The PDK used here is IHP SG13G2 with a modified .lib file: the timing, capacitance and power values were changed, while the .lef, .gds and wire RC files are unchanged. All results below are for the modified .lib, and differ from what the original PDK gives.

[config.mk]
export PLATFORM = ihp-sg13g2
export DESIGN_NAME = mm_bus
export DESIGN_NICKNAME = d
export VERILOG_FILES = /design/src/rtl/mm_bus_pkg.sv /design/src/rtl/mm_bus_arbiter.sv /design/src/rtl/mm_bus.sv
export SDC_FILE = /design/constraint.sdc
export NUM_CORES = 1
export LEC_CHECK = 0
export ABC_AREA = 1
export BUFFER_PORTS_ARGS = -buffer_cell sg13g2_buf_2
export CAP_MARGIN = 20
export CORE_MARGIN = 35
export CORE_UTILIZATION = 30
export DETAILED_ROUTE_END_ITERATION = 6
export LIB_FILES = /design/modified/sg13g2_stdcell_typ_1p20V_25C.lib
export PLACE_DENSITY = 0.92
export SETUP_SLACK_MARGIN = 0.4
export SYNTH_ARGS = -nofsm -noshare
export SYNTH_HDL_FRONTEND = slang
export SYNTH_SLANG_ARGS = --single-unit
[constraint.sdc]
create_clock -name clk -period 1.45 [get_ports clk]
set_input_delay 0 -clock clk [delete_from_list [all_inputs] [get_ports clk]]
set_output_delay 0 -clock clk [all_outputs]
set_load 0.05 [all_outputs]
[src/rtl/mm_bus_pkg.sv]
// mm_bus_pkg -- shared definitions for the mm_bus interconnect.
//   arb_state_e   : grant register state (IDLE / OWN)
//   DEF_SLV_BASE  : default packed slave base addresses (slave 0 in the low slice)
//   DEF_SLV_SIZE  : default packed slave window sizes
//   idx_w()       : width of an index into n items (never below 1 bit)
package mm_bus_pkg;

  typedef enum logic {
    ST_IDLE = 1'b0,
    ST_OWN  = 1'b1
  } arb_state_e;

  localparam logic [31:0] DEF_SLV_BASE = {16'h7000, 16'h0000};
  localparam logic [31:0] DEF_SLV_SIZE = {16'h0200, 16'h0800};

  function automatic int idx_w(input int n);
    return (n > 1) ? $clog2(n) : 1;
  endfunction

endpackage

[src/rtl/mm_bus_arbiter.sv]
// mm_bus_arbiter -- grant register for the mm_bus shared bus.
// Holds IDLE or OWN(k). An owner keeps the bus while its request stays high;
// when it drops, the next winner is taken on the same edge (no idle bubble).
// Winner selection:
//   MM_BUS_RR_ARB_EN defined   : round robin, search upward from pointer+1 mod NM
//   MM_BUS_RR_ARB_EN undefined : fixed priority, lowest index wins
// Ports:
//   clk, reset_n : clock, asynchronous active-low reset
//   m_req        : per-master request
//   m_grant      : registered one-hot-or-zero grant
//   own_vld      : a master currently owns the bus
//   own_idx      : index of the owning master (valid with own_vld)
module mm_bus_arbiter
  import mm_bus_pkg::*;
#(
  parameter  int NM = 2,
  localparam int IW = idx_w(NM)
) (
  input  logic          clk,
  input  logic          reset_n,
  input  logic [NM-1:0] m_req,
  output logic [NM-1:0] m_grant,
  output logic          own_vld,
  output logic [IW-1:0] own_idx
);

  arb_state_e    state_q;
  logic [IW-1:0] own_q;
  logic [NM-1:0] grant_q;
  logic          win_vld;
  logic [IW-1:0] win_idx;
  logic          need_arb;

`ifdef MM_BUS_RR_ARB_EN
  logic [IW-1:0] ptr_q;

  // Rank each requester by its distance past the pointer; nearest wins.
  always_comb begin
    int best;
    int dist;
    best    = NM;
    dist    = 0;
    win_vld = 1'b0;
    win_idx = '0;
    for (int i = 0; i < NM; i++) begin
      dist = (i + NM - 1 - int'(ptr_q)) % NM;
      if (m_req[i] && dist < best) begin
        best    = dist;
        win_vld = 1'b1;
        win_idx = IW'(i);
      end
    end
  end
`else
  always_comb begin
    win_vld = 1'b0;
    win_idx = '0;
    for (int i = NM - 1; i >= 0; i--) begin
      if (m_req[i]) begin
        win_vld = 1'b1;
        win_idx = IW'(i);
      end
    end
  end
`endif

  // Re-arbitrate only from IDLE or when the owner has let go.
  assign need_arb = (state_q == ST_IDLE) || !m_req[own_q];

  always_ff @(posedge clk or negedge reset_n) begin
    if (!reset_n) begin
      state_q <= ST_IDLE;
      own_q   <= '0;
      grant_q <= '0;
`ifdef MM_BUS_RR_ARB_EN
      ptr_q   <= IW'(NM - 1);
`endif
    end else if (need_arb) begin
      if (win_vld) begin
        state_q <= ST_OWN;
        own_q   <= win_idx;
        grant_q <= NM'(1) << win_idx;
`ifdef MM_BUS_RR_ARB_EN
        ptr_q   <= win_idx;
`endif
      end else begin
        state_q <= ST_IDLE;
        own_q   <= '0;
        grant_q <= '0;
      end
    end
  end

  assign m_grant = grant_q;
  assign own_vld = (state_q == ST_OWN);
  assign own_idx = own_q;

endmodule

[src/rtl/mm_bus.sv]
// mm_bus -- single-clock shared bus: NM masters, NS memory-mapped slaves.
// The arbiter (mm_bus_arbiter) picks an owner; this module forwards the
// owner's address/strobe/data, decodes the address to a slave select, and
// returns the selected slave's read data one cycle later.
// Optional feature: MM_BUS_RR_ARB_EN selects round-robin arbitration
// (default build: fixed priority).
// Ports:
//   clk, reset_n            : clock, asynchronous active-low reset
//   m_req, m_wr             : per-master request / write strobe
//   m_addr, m_dout          : packed per-master address / write data
//   m_grant                 : one-hot-or-zero grant
//   m_din                   : read data broadcast to all masters
//   bus_err                 : decode error, one cycle after an unmapped access
//   s_sel                   : one-hot-or-zero slave select
//   s_addr, s_wr, s_din     : forwarded owner address / strobe / write data
//   s_dout                  : packed per-slave read data
module mm_bus
  import mm_bus_pkg::*;
#(
  parameter int                 NM       = 2,
  parameter int                 NS       = 2,
  parameter int                 AW       = 16,
  parameter int                 DW       = 64,
  parameter logic [NS*AW-1:0]   SLV_BASE = DEF_SLV_BASE,
  parameter logic [NS*AW-1:0]   SLV_SIZE = DEF_SLV_SIZE
) (
  input  logic             clk,
  input  logic             reset_n,
  input  logic [NM-1:0]    m_req,
  input  logic [NM-1:0]    m_wr,
  input  logic [NM*AW-1:0] m_addr,
  input  logic [NM*DW-1:0] m_dout,
  output logic [NM-1:0]    m_grant,
  output logic [DW-1:0]    m_din,
  output logic             bus_err,
  output logic [NS-1:0]    s_sel,
  output logic [AW-1:0]    s_addr,
  output logic             s_wr,
  output logic [DW-1:0]    s_din,
  input  logic [NS*DW-1:0] s_dout
);

  localparam int IW = idx_w(NM);

  logic          own_vld;
  logic [IW-1:0] own_idx;
  logic          own_req;
  logic [NS-1:0] hit;
  logic [NS-1:0] hit_sel;
  logic [NS-1:0] sel_d, sel_q;
  logic          err_d, err_q;

  mm_bus_arbiter #(.NM(NM)) u_arb (
    .clk     (clk),
    .reset_n (reset_n),
    .m_req   (m_req),
    .m_grant (m_grant),
    .own_vld (own_vld),
    .own_idx (own_idx)
  );

  // Owner forwarding; everything reads zero while IDLE.
  always_comb begin
    s_addr  = '0;
    s_wr    = 1'b0;
    s_din   = '0;
    own_req = 1'b0;
    for (int k = 0; k < NM; k++) begin
      if (own_vld && own_idx == IW'(k)) begin
        s_addr  = m_addr[k*AW +: AW];
        s_wr    = m_wr[k];
        s_din   = m_dout[k*DW +: DW];
        own_req = m_req[k];
      end
    end
  end

  // Window compare one bit wider than the address so base+size cannot wrap.
  for (genvar i = 0; i < NS; i++) begin : g_dec
    logic [AW:0] lo, hi;
    assign lo     = {1'b0, SLV_BASE[i*AW +: AW]};
    assign hi     = lo + {1'b0, SLV_SIZE[i*AW +: AW]};
    assign hit[i] = ({1'b0, s_addr} >= lo) && ({1'b0, s_addr} < hi);
  end

  // Overlapping windows resolve to the lowest slave index.
  always_comb begin
    hit_sel = '0;
    for (int i = NS - 1; i >= 0; i--) begin
      if (hit[i]) hit_sel = NS'(1) << i;
    end
  end

  assign sel_d = (own_vld && own_req) ? hit_sel : '0;
  assign err_d = own_vld && own_req && (hit == '0);
  assign s_sel = sel_d;

  always_ff @(posedge clk or negedge reset_n) begin
    if (!reset_n) begin
      sel_q <= '0;
      err_q <= 1'b0;
    end else begin
      sel_q <= sel_d;
      err_q <= err_d;
    end
  end

  // Read return path: slave chosen on the previous edge.
  always_comb begin
    m_din = '0;
    for (int i = 0; i < NS; i++) begin
      if (sel_q[i]) m_din = s_dout[i*DW +: DW];
    end
  end

  assign bus_err = err_q;

endmodule

[ihp-sg13g2_excerpts/config.mk]
# Excerpt of ihp-sg13g2/config.mk
# A value set with ?= is a default, which the design's own settings replace.
export DONT_USE_CELLS += \
sg13g2_lgcp_1 \
sg13g2_sighold \
sg13g2_slgcp_1 \
sg13g2_dfrbp_2
export IO_PLACER_V ?= Metal2
export IO_PLACER_H ?= Metal3
export CORE_MARGIN ?= 17.5
export PLACE_DENSITY ?= 0.65
export MIN_ROUTING_LAYER    ?= Metal2
export MAX_ROUTING_LAYER    ?= Metal5
[ihp-sg13g2_excerpts/tech.lef]
# Excerpt of ihp-sg13g2/lef/sg13g2_tech.lef
LAYER Metal1
  TYPE ROUTING ;
  DIRECTION HORIZONTAL ;
  PITCH 0.42 ;
  WIDTH 0.16 ;
END Metal1
LAYER Metal2
  TYPE ROUTING ;
  DIRECTION VERTICAL ;
  PITCH 0.48 ;
  WIDTH 0.20 ;
END Metal2
LAYER Metal3
  TYPE ROUTING ;
  DIRECTION HORIZONTAL ;
  PITCH 0.42 ;
  WIDTH 0.20 ;
END Metal3
LAYER Metal4
  TYPE ROUTING ;
  DIRECTION VERTICAL ;
  PITCH 0.48 ;
  WIDTH 0.20 ;
END Metal4
LAYER Metal5
  TYPE ROUTING ;
  DIRECTION HORIZONTAL ;
  PITCH 0.42 ;
  WIDTH 0.20 ;
END Metal5
# Excerpt of ihp-sg13g2/lef/sg13g2_stdcell.lef
SITE CoreSite
  CLASS CORE ;
  SIZE 0.48 BY 3.78 ;
END CoreSite
[ihp-sg13g2_excerpts/setRC.tcl]
# Excerpt of ihp-sg13g2/setRC.tcl
# Resistance in kohm and capacitance in pF, per um of wire. Final timing uses extracted values instead.
set_layer_rc -layer Metal2 -resistance 2.53519E-03 -capacitance 1.69121E-04
set_layer_rc -layer Metal3 -resistance 1.54329E-03 -capacitance 1.82832E-04
set_layer_rc -layer Metal4 -resistance 6.31424E-04 -capacitance 1.66454E-04
set_layer_rc -layer Metal5 -resistance 6.84051E-04 -capacitance 8.57431E-05
set_wire_rc -signal -resistance 2.07259E-03 -capacitance 1.73072E-04
set_wire_rc -clock -resistance 2.48603E-03 -capacitance 1.44812E-04
[ihp-sg13g2_excerpts/modified/cells.lib]
/* Modified .lib (not the original IHP SG13G2 values) */
/* An excerpt, not the whole library; the values are the modified ones that the flow read. Cells:
   for some kinds of gate, the type with the most instances after synthesis (run 1). Some cells of
   the worst setup path after synthesis (run 1) are included. Some of that path's arcs have their
   delay table, with only the index points near the path's slews and loads. The other tables are
   samples, cut to their first index points. Other cells, attributes and tables are omitted. */
/* /design/modified/sg13g2_stdcell_typ_1p20V_25C.lib (modified) */
library (sg13g2_stdcell_typ_1p20V_25C) {
  delay_model : table_lookup;
  capacitive_load_unit (1,pf);
  leakage_power_unit : "1pW";
  time_unit : "1ns";
  voltage_unit : "1V";
  input_threshold_pct_fall : 50;
  input_threshold_pct_rise : 50;
  nom_voltage : 1.2;
  output_threshold_pct_fall : 50;
  output_threshold_pct_rise : 50;
  slew_lower_threshold_pct_fall : 20;
  slew_lower_threshold_pct_rise : 20;
  slew_upper_threshold_pct_fall : 80;
  slew_upper_threshold_pct_rise : 80;
  power_lut_template (POWER_7x7ds1) {
    variable_1 : input_transition_time;
    variable_2 : total_output_net_capacitance;
  }
  lu_table_template (TIMING_DELAY_7x7ds1) {
    variable_1 : input_net_transition;
    variable_2 : total_output_net_capacitance;
  }
  cell (sg13g2_a21oi_1) {
    area : 9.072;
    cell_leakage_power : 133.938;
    pin (Y) {
      direction : "output";
      function : "!((A1*A2)+B1)";
      max_capacitance : 0.3;
      timing () {
        related_pin : "A1";
        timing_sense : negative_unate;
        timing_type : combinational;
        cell_rise (TIMING_DELAY_7x7ds1) {
          index_1 ("0.0186, 0.0966, 0.174");
          index_2 ("0.001, 0.0234, 0.039");
          values ( \
            "0.0440956, 0.167981, 0.252612", \
            "0.0682889, 0.198492, 0.283522", \
            "0.0815324, 0.224145, 0.310256" \
          );
        }
      }
    }
    pin (A1) {
      direction : "input";
      capacitance : 0.00235086;
    }
    pin (A2) {
      direction : "input";
      capacitance : 0.0023786;
    }
    pin (B1) {
      direction : "input";
      capacitance : 0.00224507;
    }
  }
  cell (sg13g2_buf_1) {
    area : 7.2576;
    cell_leakage_power : 166.579;
    pin (X) {
      direction : "output";
      function : "A";
      max_capacitance : 0.3;
    }
    pin (A) {
      direction : "input";
      capacitance : 0.00205968;
    }
  }
  cell (sg13g2_buf_8) {
    area : 23.5872;
    pin (X) {
      direction : "output";
      function : "A";
      max_capacitance : 2.4;
      timing () {
        related_pin : "A";
        timing_sense : positive_unate;
        timing_type : combinational;
        cell_rise (TIMING_DELAY_7x7ds1) {
          index_1 ("0.0186, 0.0966, 0.174");
          index_2 ("0.001, 0.1872");
          values ( \
            "0.0648097, 0.149305", \
            "0.108667, 0.194526", \
            "0.1372, 0.225337" \
          );
        }
      }
    }
    pin (A) {
      direction : "input";
      capacitance : 0.00779486;
    }
  }
  cell (sg13g2_dfrbpq_1) {
    area : 48.9888;
    cell_leakage_power : 551.357;
    pin (Q) {
      direction : "output";
      function : "IQ";
      max_capacitance : 0.3;
      timing () {
        related_pin : "CLK";
        timing_sense : non_unate;
        timing_type : rising_edge;
        cell_rise (TIMING_DELAY_7x7ds1) {
          index_1 ("0.0186, 0.0966");
          index_2 ("0.001, 0.0234, 0.039");
          values ( \
            "0.251662, 0.356705, 0.426444", \
            "0.312152, 0.41812, 0.488046" \
          );
        }
      }
    }
    pin (CLK) {
      direction : "input";
      capacitance : 0.00265889;
    }
    pin (D) {
      direction : "input";
      capacitance : 0.00136284;
    }
    pin (RESET_B) {
      direction : "input";
      capacitance : 0.00488319;
    }
    ff (IQ,IQN) {
      clear : "RESET_B'";
      clocked_on : "CLK";
      next_state : "D";
    }
  }
  cell (sg13g2_inv_1) {
    area : 5.4432;
    cell_leakage_power : 81.2741;
    pin (Y) {
      direction : "output";
      function : "!(A)";
      max_capacitance : 0.3;
      internal_power () {
        related_pin : "A";
        rise_power (POWER_7x7ds1) {
          index_1 ("0.0186, 0.0966");
          index_2 ("0.001, 0.0234, 0.039");
          values ( \
            "0.00112359, 0.00144487, 0.00144045", \
            "0.00112326, 0.00126603, 0.00132276" \
          );
        }
      }
    }
    pin (A) {
      direction : "input";
      capacitance : 0.00240866;
    }
  }
  cell (sg13g2_inv_2) {
    area : 7.2576;
    pin (Y) {
      direction : "output";
      function : "!(A)";
      max_capacitance : 0.6;
      timing () {
        related_pin : "A";
        timing_sense : negative_unate;
        timing_type : combinational;
        cell_fall (TIMING_DELAY_7x7ds1) {
          index_1 ("0.0186, 0.0966");
          index_2 ("0.001, 0.0468, 0.078");
          values ( \
            "0.0302799, 0.125417, 0.185773", \
            "0.0598817, 0.205186, 0.27132" \
          );
        }
      }
    }
    pin (A) {
      direction : "input";
      capacitance : 0.0047669;
    }
  }
  cell (sg13g2_nand2_1) {
    area : 7.2576;
    cell_leakage_power : 58.4968;
    pin (Y) {
      direction : "output";
      function : "!(A*B)";
      max_capacitance : 0.3;
      timing () {
        related_pin : "A";
        timing_sense : negative_unate;
        timing_type : combinational;
        cell_fall (TIMING_DELAY_7x7ds1) {
          index_1 ("0.0186, 0.0966, 0.174");
          index_2 ("0.001, 0.0234, 0.039, 0.0648");
          values ( \
            "0.0292448, 0.120418, 0.182247, 0.284336", \
            "0.0513433, 0.160631, 0.223272, 0.325516", \
            "0.0637995, 0.195162, 0.262084, 0.366087" \
          );
        }
      }
      internal_power () {
        related_pin : "B";
        rise_power (POWER_7x7ds1) {
          index_1 ("0.0186, 0.0966");
          index_2 ("0.001, 0.0234, 0.039");
          values ( \
            "0.00186061, 0.00200133, 0.00197779", \
            "0.0017151, 0.00187149, 0.00187645" \
          );
        }
      }
    }
    pin (A) {
      direction : "input";
      capacitance : 0.00251076;
    }
    pin (B) {
      direction : "input";
      capacitance : 0.00259096;
    }
  }
  cell (sg13g2_nor2_1) {
    area : 7.2576;
    cell_leakage_power : 76.2896;
    pin (Y) {
      direction : "output";
      function : "!(A+B)";
      max_capacitance : 0.3;
    }
    pin (A) {
      direction : "input";
      capacitance : 0.00304068;
    }
    pin (B) {
      direction : "input";
      capacitance : 0.00291906;
    }
  }
  cell (sg13g2_nor3_1) {
    area : 9.072;
    pin (Y) {
      direction : "output";
      function : "!(A+B+C)";
      max_capacitance : 0.3;
      timing () {
        related_pin : "C";
        timing_sense : negative_unate;
        timing_type : combinational;
        cell_rise (TIMING_DELAY_7x7ds1) {
          index_1 ("0.0186, 0.0966");
          index_2 ("0.0234, 0.039, 0.0648");
          values ( \
            "0.314761, 0.482796, 0.760235", \
            "0.350944, 0.519638, 0.797838" \
          );
        }
      }
    }
    pin (A) {
      direction : "input";
      capacitance : 0.00301098;
    }
    pin (B) {
      direction : "input";
      capacitance : 0.00302226;
    }
    pin (C) {
      direction : "input";
      capacitance : 0.00289876;
    }
  }
  cell (sg13g2_o21ai_1) {
    area : 9.072;
    cell_leakage_power : 89.9144;
    pin (Y) {
      direction : "output";
      function : "!((A1+A2)*B1)";
      max_capacitance : 0.3;
      timing () {
        related_pin : "A1";
        timing_sense : negative_unate;
        timing_type : combinational;
        cell_rise (TIMING_DELAY_7x7ds1) {
          index_1 ("0.0186, 0.0966, 0.174");
          index_2 ("0.001, 0.0234, 0.039");
          values ( \
            "0.0795414, 0.266116, 0.393871", \
            "0.113464, 0.304678, 0.43277", \
            "0.135522, 0.33768, 0.466241" \
          );
        }
      }
      internal_power () {
        related_pin : "B1";
        rise_power (POWER_7x7ds1) {
          index_1 ("0.0186, 0.0966, 0.174");
          index_2 ("0.001, 0.0234");
          values ( \
            "0.00119104, 0.00155222", \
            "0.00108318, 0.00138622", \
            "0.00118746, 0.00128449" \
          );
        }
      }
    }
    pin (A1) {
      direction : "input";
      capacitance : 0.0032704;
    }
    pin (A2) {
      direction : "input";
      capacitance : 0.00324038;
    }
    pin (B1) {
      direction : "input";
      capacitance : 0.00311334;
    }
  }
}
# results with the modified .lib
; Word-level counts from Yosys, hierarchy flattened
; Cells that the tools add are included.
[word_totals]
reg_bits = 7
latchBits = 0
ram_bits = 0
romBits = 0
inputBits = 294
wordCells = 43
memories = 0
[classes]
add_sub_neg = 0
n_mul = 0
div_mod_pow = 0
order_cmp = 5
n_eq_ne = 0
shifts = 1
n_mux = 21
n_bitwise = 2
n_reduce_logical = 9
[ops]
columns = operator, n
row1 = 64-bit 2-to-1 mux, 4
row2 = 16-bit 2-to-1 mux, 2
row3 = 16-bit by 1-bit greater-or-equal comparator with 1-bit output (second input constant), 1
row4 = 16-bit by 15-bit greater-or-equal comparator with 1-bit output (second input constant), 1
row5 = 16-bit by 12-bit < comparator with 1-bit output (second input constant), 1
row6 = 16-bit by 15-bit < comparator with 1-bit output (second input constant), 1
row7 = 1-bit 2-to-1 mux, 11
row8 = 2-bit 2-to-1 mux, 4
row9 = 1-bit logical AND, 6
row10 = 2-bit logical NOT, 1
row11 = 1-bit by 2-bit < comparator with 1-bit output (second input constant), 1
row12 = 1-bit inverter, 2
row13 = 1-bit by 1-bit << shifter with 2-bit output (first input constant), 1
row14 = 1-bit logical NOT, 1
row15 = 1-bit logical OR, 1

; Logic depth before layout (Yosys ltp)
; Gate-level depths: netlist (run 1).
[logic_depth]
ltp_word = 9
ltp_mapped = 10
mapped_depth_nobuf = 8

; Modules after synthesis
; Synthesis (run 1) repeated with hierarchy kept, for this count alone.
[hier_totals]
hier_cells = 507
hier_area_um2 = 4044.3
[by_module_without_submodules]
columns = mod, instances, cells_per_inst, area_each_um2, seq_area_each_um2
row1 = mm_bus, 1, 490, 3779.4, 147.0
row2 = mm_bus_arbiter, 1, 17, 264.9, 147.0

; Least setup slack after synthesis (run 1)
; No wires, ideal clock.
[synth_timing]
path_kind = reg-to-reg
from = register u_arb.own_q, in the netlist u_arb.own_idx
to = register sel_q[1]
setup_time_ns = 0.524
arrival_time_ns = 1.609
required_time_ns = 0.926
path_slack_ns = -0.682
stages_incl_launch_ff = 8
path_buffers = 1
synth_period_minus_slack_ns = 2.132
path_cell_list = dfrbpq_1 buf_8 inv_2 nand3_1 nand2_1 nor2_1 nand2_1 nor3_1
[synth_via]
elab_chain_len = 9
word_cells_on_any_way = 17
[synth_lines]
columns = element, line_no
row1 = start: declaration, mm_bus_arbiter.sv:28  ; logic [IW-1:0] own_q;
row2 = start signal: assignment, mm_bus_arbiter.sv:81  ; own_q <= win_idx;
row3 = 1-bit inverter, mm_bus.sv:69  ; if (own_vld && own_idx == IW'(k)) begin
row4 = 1-bit logical AND, mm_bus.sv:69
row5 = 16-bit 2-to-1 mux, mm_bus.sv:69
row6 = 16-bit 2-to-1 mux (*), mm_bus.sv:69
row7 = net s_addr[11], mm_bus.sv:37  ; output logic [AW-1:0] s_addr,
row8 = 16-bit by 15-bit greater-or-equal comparator with 1-bit output / 16-bit by 15-bit < comparator with 1-bit output (equally long branches), mm_bus.sv:83  ; assign hit[i] = ({1'b0, s_addr} >= lo) && ({1'b0, s_addr} < hi);
row9 = 1-bit logical AND, mm_bus.sv:83
row10 = 2-bit 2-to-1 mux, mm_bus.sv:90  ; if (hit[i]) hit_sel = NS'(1) << i;
row11 = 2-bit 2-to-1 mux (*), mm_bus.sv:90
row12 = 2-bit 2-to-1 mux (*), mm_bus.sv:94  ; assign sel_d = (own_vld && own_req) ? hit_sel : '0;
row13 = net s_sel[1], mm_bus.sv:36  ; output logic [NS-1:0] s_sel,
row14 = end signal: assignment, mm_bus.sv:103  ; sel_q <= sel_d;
row15 = end: declaration, mm_bus.sv:50  ; logic [NS-1:0] sel_d, sel_q;
; The timed path passes the listed nets; every way through them passes the cells marked *.
; A chain may end at the register's enable or synchronous reset.

; Worst setup path in the final report (run 1)
[layout_timing]
from = register u_arb.state_q, in the netlist u_arb.own_vld
to = output port s_addr[2]
[layout_via]
elab_chain_len = 3
word_cells_on_any_way = 4
[layout_lines]
columns = element, line_no
row1 = start: declaration, mm_bus_arbiter.sv:27  ; arb_state_e state_q;
row2 = start signal: assignment, mm_bus_arbiter.sv:72  ; state_q <= ST_IDLE;
row3 = start signal: assignment, mm_bus_arbiter.sv:80  ; state_q <= ST_OWN;
row4 = start signal: assignment, mm_bus_arbiter.sv:87  ; state_q <= ST_IDLE;
row5 = 1-bit logical AND, mm_bus.sv:69
row6 = 16-bit 2-to-1 mux, mm_bus.sv:69
row7 = 16-bit 2-to-1 mux (*), mm_bus.sv:69
row8 = end: declaration, mm_bus.sv:37
; Every way passes the cells marked *; elsewhere a longest branch is shown, timed or not.

; Use of the excerpt's cells after synthesis (run 1)
[synth_cell_usage]
columns = cell, n, area_um2
row1 = nand2_1, 150, 1088.6
row2 = inv_1, 143, 778.4
row3 = o21ai_1, 139, 1261.0
row4 = buf_1, 17, 123.4
row5 = dfrbpq_1, 6, 293.9
row6 = nor2_1, 5, 36.3
row7 = a21oi_1, 3, 27.2
row8 = inv_2, 3, 21.8
row9 = buf_8, 2, 47.2
row10 = nor3_1, 1, 9.1
row11 = other types (8), 32, 306.6
row12 = all cells, 501, 3993.5

; Slew, load and delay along the worst setup path after synthesis (run 1)
; No wires, ideal clock.
[synth_launch]
path_kind = reg-to-reg
launch_clock_arrival_ns = 0.0000
[synth_arcs]
columns = cell, pins, edge_in_out, in_slew_ns, load_cap_pF, arc_delay_ns, t_out_ns
row1 = dfrbpq_1, CLK->Q, rise->rise, 0.0000, 0.0100, 0.2794, 0.2794
row2 = buf_8, A->X, rise->rise, 0.0833, 0.0268, 0.1131, 0.3925
row3 = inv_2, A->Y, rise->fall, 0.0344, 0.0124, 0.0624, 0.4549
row4 = nand3_1, A->Y, fall->rise, 0.0480, 0.0026, 0.0383, 0.4932
row5 = nand2_1, A->Y, rise->fall, 0.0371, 0.0531, 0.2477, 0.7409
row6 = nor2_1, A->Y, fall->rise, 0.2928, 0.0051, 0.1510, 0.8919
row7 = nand2_1, A->Y, rise->fall, 0.1274, 0.0057, 0.0809, 0.9728
row8 = nor3_1, C->Y, fall->rise, 0.0611, 0.0514, 0.6359, 1.6087
[synth_path_end]
arrival_time_ns = 1.6087
required_time_ns = 0.9263
path_slack_ns = -0.6824

# results with the modified .lib
==> metrics.md, run 1 <==
| Metric | Value |
|---|---|
| Synthesized Nets | 795 |
| Vias/cell | 6.31 |
| Hold WC Path Type | input pin to register |
| Comb power frac | 85.8% |
| Core ar. | 0.0126 mm^2 |
| Crit-path cells | buf_2, nand2_2, buf_8, buf_16, buf_16, o21ai_1, buf_8 |
| TritonCTS clock tree | built |
| Fin area | 0.0113 mm^2 |
| WP data required | 1.45 ns |
| Yosys cell types | 18 |
| Worst path slowest cell | dfrbpq_2 |
| Internal power | 899 uW |
| MaxCap Viol Count | 0 |
| Setup-failing EPs final | 8 |
| Clk pwr share | 5.1% |
| Die Y | 185 um |
| Place WS | 0.0397 ns |
| Hold Slack | 0.0665 ns |
| Reg-to-reg startpoint | u_arb.own_vld$_DFFE_PN0P_ |
| CTS H-Tree Depth | 1 |
| Final period utilization | 104% |
| Clock-pin slew on the worst setup and hold paths | 0.04 ns |
| Hpwl dp | 31.5 mm |
| CP Buf/Inv Count | 5 |
| CTS buffer count | 3 |
| Chip Width | 185 um |
| Sw Ratio | 53.3% |
| Port bufs | 443 |
| Placed Instances | 963 |
| Max-fanout violation count | 0 |
| Die area | 0.0344 mm^2 |
| Reg power frac | 9.2% |
| Clk Latency, worst-skew pair | 0.19 ns |
| Commonest non-fill, non-tap cell in the layout | buf_2 |
| Hold wc startpoint | m_req[1] |
| Synthesized instance count | 501 |
| Area after DPL | 0.00819 mm^2 |
| Drt pass-1 iters | 5 |
| DRC errors left | 0 |
| Layout Nets | 1299 |
| Fin. Hold Viols | 0 |
| Most frequent cells in the layout | buf_2 (311), inv_1 (140), o21ai_1 (139) |
| Drt first-iter violations | 735 |
| Crit start category | register |
| Rows | 29 |
| Critical path fanouts, max | 7 |
| First-pass GRT wire length | 50.0 mm |
| FF+latch count, synth | 6 |
| Worst Tran Pin Value | 0.294 ns |
| Initial antenna violation count | 0 |
| Layout cell share with drive strength beyond 1 | 56.8% |
| Fill count | 306 |
| N_taps | 0 |
| Antenna viol nets, final | 0 |
| Synth-to-Final Area Change | 184% |
| Sw power | 1030 uW |
| Routed wire length per instance | 45.6 um |
| Rel. slew slack | 88.3% |
| Ant diodes | 0 |
| Minimum clock period | 1.51 ns |
| CP top delay family | buffers and inverters |
| FMAX | 0.662 GHz |
| Starting Density | 31.6% |
| Max incr delay on CP | 0.33 ns |
| Pwr/cell area | 170 mW/mm^2 |
| Outcome | finished with violations |
| Via count | 6333 |
| Crit path DAT | 1.51 ns |
| Routed WL | 45.7 mm |
| Final worst slack | -0.0599 ns |
| Synthesized cell area | 0.00399 mm^2 |
| Leak pwr | 0.360 uW |
| CP Class | register to output port |
| Failing checks | negative setup slack |
| Largest net degree at the start of global routing | 9 |
| Vias in the first global route | 5027 |
| Cell Count, Final, Fillers Out | 1003 |
| VDD IR max | 4.67 mV |
| CP Launch Point | u_arb.own_vld$_DFFE_PN0P_ |
| Total Routing Usage GR | 14.3% |
| Sink Count | 6 |
| GP Congestion | 0.720 |
| Final Max Slew Viols | 0 |
| Top Ports | 444 |
| Max clock buf depth | 2 |
| GRT overflow | 0 |
| Worst setup EP type | output port |
| RSZ-0062 raised after global routing | yes |
| Sequential element share of the synthesized area | 7.36% |
| Final Skew | 0.000642 ns |
| YS warnings | 1 |
| CTS Root Buffer Type | buf_4 |
| Synth Area per Inst | 7.97 um^2 |
-- tightest hold or removal path, delay by kind of cell --
family / cells / cell delay [ns]
AOI/OAI and AO/OA: 1 / 0.04
buffers and inverters: 2 / 0.17
-- power by group through the flow --
stage          logic [uW]  clock network [uW]  registers [uW]
2_1_floorplan         672                   0             186
3_3_place_gp         1130                   0             176
3_5_place_dp         1140                   0             176
4_1_cts              1340                96.7             175
5_1_grt              1700                 110             177
6_report             1650                97.6             177
-- state kept, by name, summed over array words and instances (netlist names) --
signal         cells
bus_err            1
sel_q              2
u_arb.m_grant      1
u_arb.own_idx      1
u_arb.own_vld      1
-- repair_timing --
action | in CTS | in global routing
setup endpoints to repair | 151 | 152
hold buffers | 1 | 0
gates resized for setup | 234 | 160
pin swaps | 9 | 33
cloned | 0 | 0
hold endpoints to repair | 1 | 0
setup buffers | 14 | 22
-- area by class of cell --
type | count | area (um^2) | share of cell area (%)
Timing Repair Buffer | 533 | 7430 | 65.6
Multi-Input combinational cell | 315 | 2740 | 24.2
Inverter | 146 | 816 | 7.21
Sequential cell | 6 | 299 | 2.64
Clock buffer | 3 | 43.5 | 0.384
-- cells by family after synthesis --
logic type,Yosys count,synth area share (%)
buf+inv,180,28.0
simple gates,172,32.1
compound gates,143,32.5
flops,6,7.36
-- per-layer routing --
layer | up-vias | GRT usage (%) | wire [um]
Metal1 | 2500 | - | -
Metal4 | 36 | 1.13 | 4980
Metal2 | 3112 | 31.8 | 18600
Metal3 | 685 | 25.0 | 21800
Metal5 | - | 0.0923 | 359
-- final timing paths --
| kind | slack (ns) | cells after the start | end |
|---|---|---|---|
| worst min-delay path | 0.07 | 3 | u_arb.own_idx$_DFFE_PN0P_ |
| min in group asynchronous | 0.13 | 1 | sel_q[1]$_DFF_PN0_ |
| worst max register to register | 0 | 12 | bus_err$_DFF_PN0_ |
| worst max-delay path | -0.06 | 7 | s_addr[2] |
| worst min register to register | 0.46 | 2 | u_arb.m_grant[0]$_DFFE_PN0P_ |
| max in group asynchronous | 1.28 | 1 | u_arb.own_idx$_DFFE_PN0P_ |
-- cell usage after synthesis, drive strengths merged --
| library cell | count | area share [%] |
|---|---|---|
| a21oi | 3 | 0.68 |
| a22oi | 1 | 0.27 |
| buf | 34 | 8.0 |
| dfrbpq | 6 | 7.4 |
| inv | 146 | 20 |
| nand2 | 151 | 28 |
| nand2b | 1 | 0.23 |
| nand3 | 12 | 2.7 |
| nor2 | 6 | 1.2 |
| nor2b | 1 | 0.23 |
| nor3 | 1 | 0.23 |
| o21ai | 139 | 32 |
-- through the flow --
stage | util, % | setup TNS [ns] | total power (uW)
after floorplan | - | -0.225 | 857
after global placement | 64.9 | 0 | 1300
after detailed placement | 64.9 | 0 | 1320
after CTS | 76.9 | 0 | 1620
after global routing | 89.7 | -1.84 | 1990
final | 89.7 | -0.165 | 1930
Power figures use the tool's default switching activity.
==> run 2, diff against run 1 <==
--- a/config.mk
+++ b/config.mk
@@ -12,7 +12,7 @@
 export CORE_UTILIZATION = 30
 export DETAILED_ROUTE_END_ITERATION = 6
 export LIB_FILES = /design/modified/sg13g2_stdcell_typ_1p20V_25C.lib
-export PLACE_DENSITY = 0.92
+export PLACE_DENSITY = 0.87
 export SETUP_SLACK_MARGIN = 0.4
 export SYNTH_ARGS = -nofsm -noshare
 export SYNTH_HDL_FRONTEND = slang
# results with the modified .lib
==> run 2 against run 1 <==
- the flow still finishes with violations (negative setup slack)
- register-to-register slack improved by 0.08 ns
- total power decreased by 2.9%
- routed wire length decreased by 3.2%
- setup slack improved by 0.036 ns
- first-iteration DRC count decreased by 4.5%
- cell area decreased by 2.2%
- flip-flop and latch count unchanged
- critical endpoint is now s_din[54]
- non-clock buffer count decreased by 10
- core utilization decreased by 2.0 points
- clock skew about the same
- maximum frequency increased by 2.4%
- largest power group unchanged
- sequential share of layout area increased by 0.059 points
==> metrics.md, run 2 (synthesis gave the netlist of run 1 again) <==
| Metric | Value |
|---|---|
| Crit start category | register |
| FMAX | 0.678 GHz |
| Drt pass-1 iters | 5 |
| VDD IR max | 3.06 mV |
| Starting Density | 31.6% |
| GRT overflow | 0 |
| Core ar. | 0.0126 mm^2 |
| Worst Setup EP | s_din[54] |
| CP Class | register to output port |
| N_taps | 0 |
| MaxCap Viol Count | 0 |
| Setup TNS | -0.0378 ns |
| Final Skew | 0.000952 ns |
| Placed Instances | 963 |
| Rows | 29 |
| Ant diodes | 0 |
| Pwr/cell area | 169 mW/mm^2 |
| Max clock buf depth | 2 |
| Top Ports | 444 |
| Post-layout util | 87.8% |
| Via count | 6057 |
| Antenna viol nets, final | 0 |
| Hold WC Path Type | input pin to register |
| Worst setup EP type | output port |
| Die Y | 185 um |
| Max reg flops | 2 |
| Fin. Hold Viols | 0 |
| Final worst slack | -0.0241 ns |
| Outcome | finished with violations |
| DRC errors left | 0 |
| GP Congestion | 0.733 |
| CP Launch Point | u_arb.own_vld$_DFFE_PN0P_ |
| CTS Root Buffer Type | buf_4 |
| Final period utilization | 102% |
| Leak pwr | 0.353 uW |
| Final Max Slew Viols | 0 |
| Total Routing Usage GR | 14.2% |
| Port bufs | 443 |
| Routed wire length per instance | 44.6 um |
| Crit path DAT | 1.47 ns |
| Chip Width | 185 um |
| Place WS | 0.0627 ns |
| Failing checks | negative setup slack |
| CTS H-Tree Depth | 1 |
| Clock-pin slew on the worst setup and hold paths | 0.03 ns |
| Layout Nets | 1289 |
| Worst reg2reg path depth | 8 |
| Setup-failing EPs final | 2 |
| CTS buffer count | 3 |
| Rel. slew slack | 90.1% |
| Commonest non-fill, non-tap cell in the layout | buf_2 |
| WP data required | 1.45 ns |
| Max-fanout violation count | 0 |
| RSZ-0062 raised after global routing | yes |
| Most flop-heavy register | sel_q |
| Hpwl dp | 31.9 mm |
| Synth-to-Final Area Change | 178% |
| Critical path fanouts, max | 7 |
| Worst Tran Pin Value | 0.248 ns |
| First-pass GRT wire length | 49.8 mm |
| Vias in the first global route | 5021 |
| Die area | 0.0344 mm^2 |
| Reg area | 299 um^2 |
| Initial antenna violation count | 0 |
| TritonCTS clock tree | built |
| Fill count | 367 |
| Cell Count, Final, Fillers Out | 993 |
| Reg-to-reg startpoint | u_arb.own_vld$_DFFE_PN0P_ |
| Largest net degree at the start of global routing | 9 |
| Most frequent cells in the layout | buf_2 (311), inv_1 (140), o21ai_1 (139) |
| Area of the multi-input gates | 0.00277 mm^2 |
| Layout cell share with drive strength beyond 1 | 57.5% |
| Minimum clock period | 1.47 ns |
| R2R setup slack | 0.08 ns |
| Clk Latency, worst-skew pair | 0.18 ns |
| R2R Path End | sel_q[1]$_DFF_PN0_ |
| Vias/cell | 6.10 |
| Sink Count | 6 |
| Drt first-iter violations | 702 |
| Routed WL | 44.3 mm |
==> run 2: changes by cell type in the layout (fill, tap and decap cells not counted) <==
cell | previous run | this run
buf_8 | 89 | 72
buf_4 | 94 | 104
nand2_1 | 112 | 107
nand2_2 | 39 | 44
buf_1 | 18 | 15
nor2_1 | 3 | 1
nor2_2 | 3 | 5
a21oi_1 | 3 | 2
a21oi_2 | 0 | 1
==> run 2: final cells by class <==
type	instances	area share, %
clock buffer	3	0.393
sequential	6	2.70
timing repair buffer	523	64.5
multi-input combinational	315	25.0
inverter	146	7.37
==> run 2: power by group <==
group          internal [uW]  switching [uW]  total [uW]
sequential               172            4.73         176
clock                   58.6            35.7        94.4
combinational            635             965        1600
total                    865            1010        1870
==> run 2: through the flow <==
step                      total power (uW)  hold slack [ns]  instance area, um^2
after floorplan                        857           0.0963                 4190
after global placement                1320            0.187                 8220
after detailed placement              1330            0.189                 8220
after CTS                             1610           0.0491                 9870
after global routing                  1930           0.0764                11100
final                                 1870           0.0609                11100
==> run 2: worst max-delay path: stages, from the launching register on <==
cell      delay [ns]
dfrbpq_2        0.31
inv_2           0.07
nor2_2          0.12
buf_8           0.16
buf_16          0.10
buf_2           0.10
nand2_1         0.07
o21ai_1         0.11
buf_4           0.24
==> run 2: how the worst min path moves through the flow <==
stage / start / end / slack, ns / cells after the start
final: m_req[1] / u_arb.own_idx$_DFFE_PN0P_ / 0.06 / 3
after global routing: m_req[1] / u_arb.own_idx$_DFFE_PN0P_ / 0.08 / 3
after CTS: m_req[1] / u_arb.own_idx$_DFFE_PN0P_ / 0.05 / 3
after detailed placement: m_req[0] / u_arb.own_idx$_DFFE_PN0P_ / 0.19 / 2
after global placement: m_req[0] / u_arb.own_idx$_DFFE_PN0P_ / 0.19 / 2
after floorplan: m_req[0] / u_arb.own_idx$_DFFE_PN0P_ / 0.1 / 1
==> run 2: what timing repair did <==
item,in CTS,in global routing
hold buffers,1,0
endpoints found under the hold margin,1,0
pin swaps,24,29
setup buffers,17,9
setup endpoints to repair,152,151
resized for setup,244,120
==> run 2: layer usage <==
layer | vias to the layer above | wire [um] | GRT usage (%)
Metal4 | 21 | 4830 | 0.630
Metal2 | 2906 | 18300 | 31.6
Metal1 | 2476 | - | -
Metal3 | 654 | 21000 | 25.2
Metal5 | - | 94 | 0
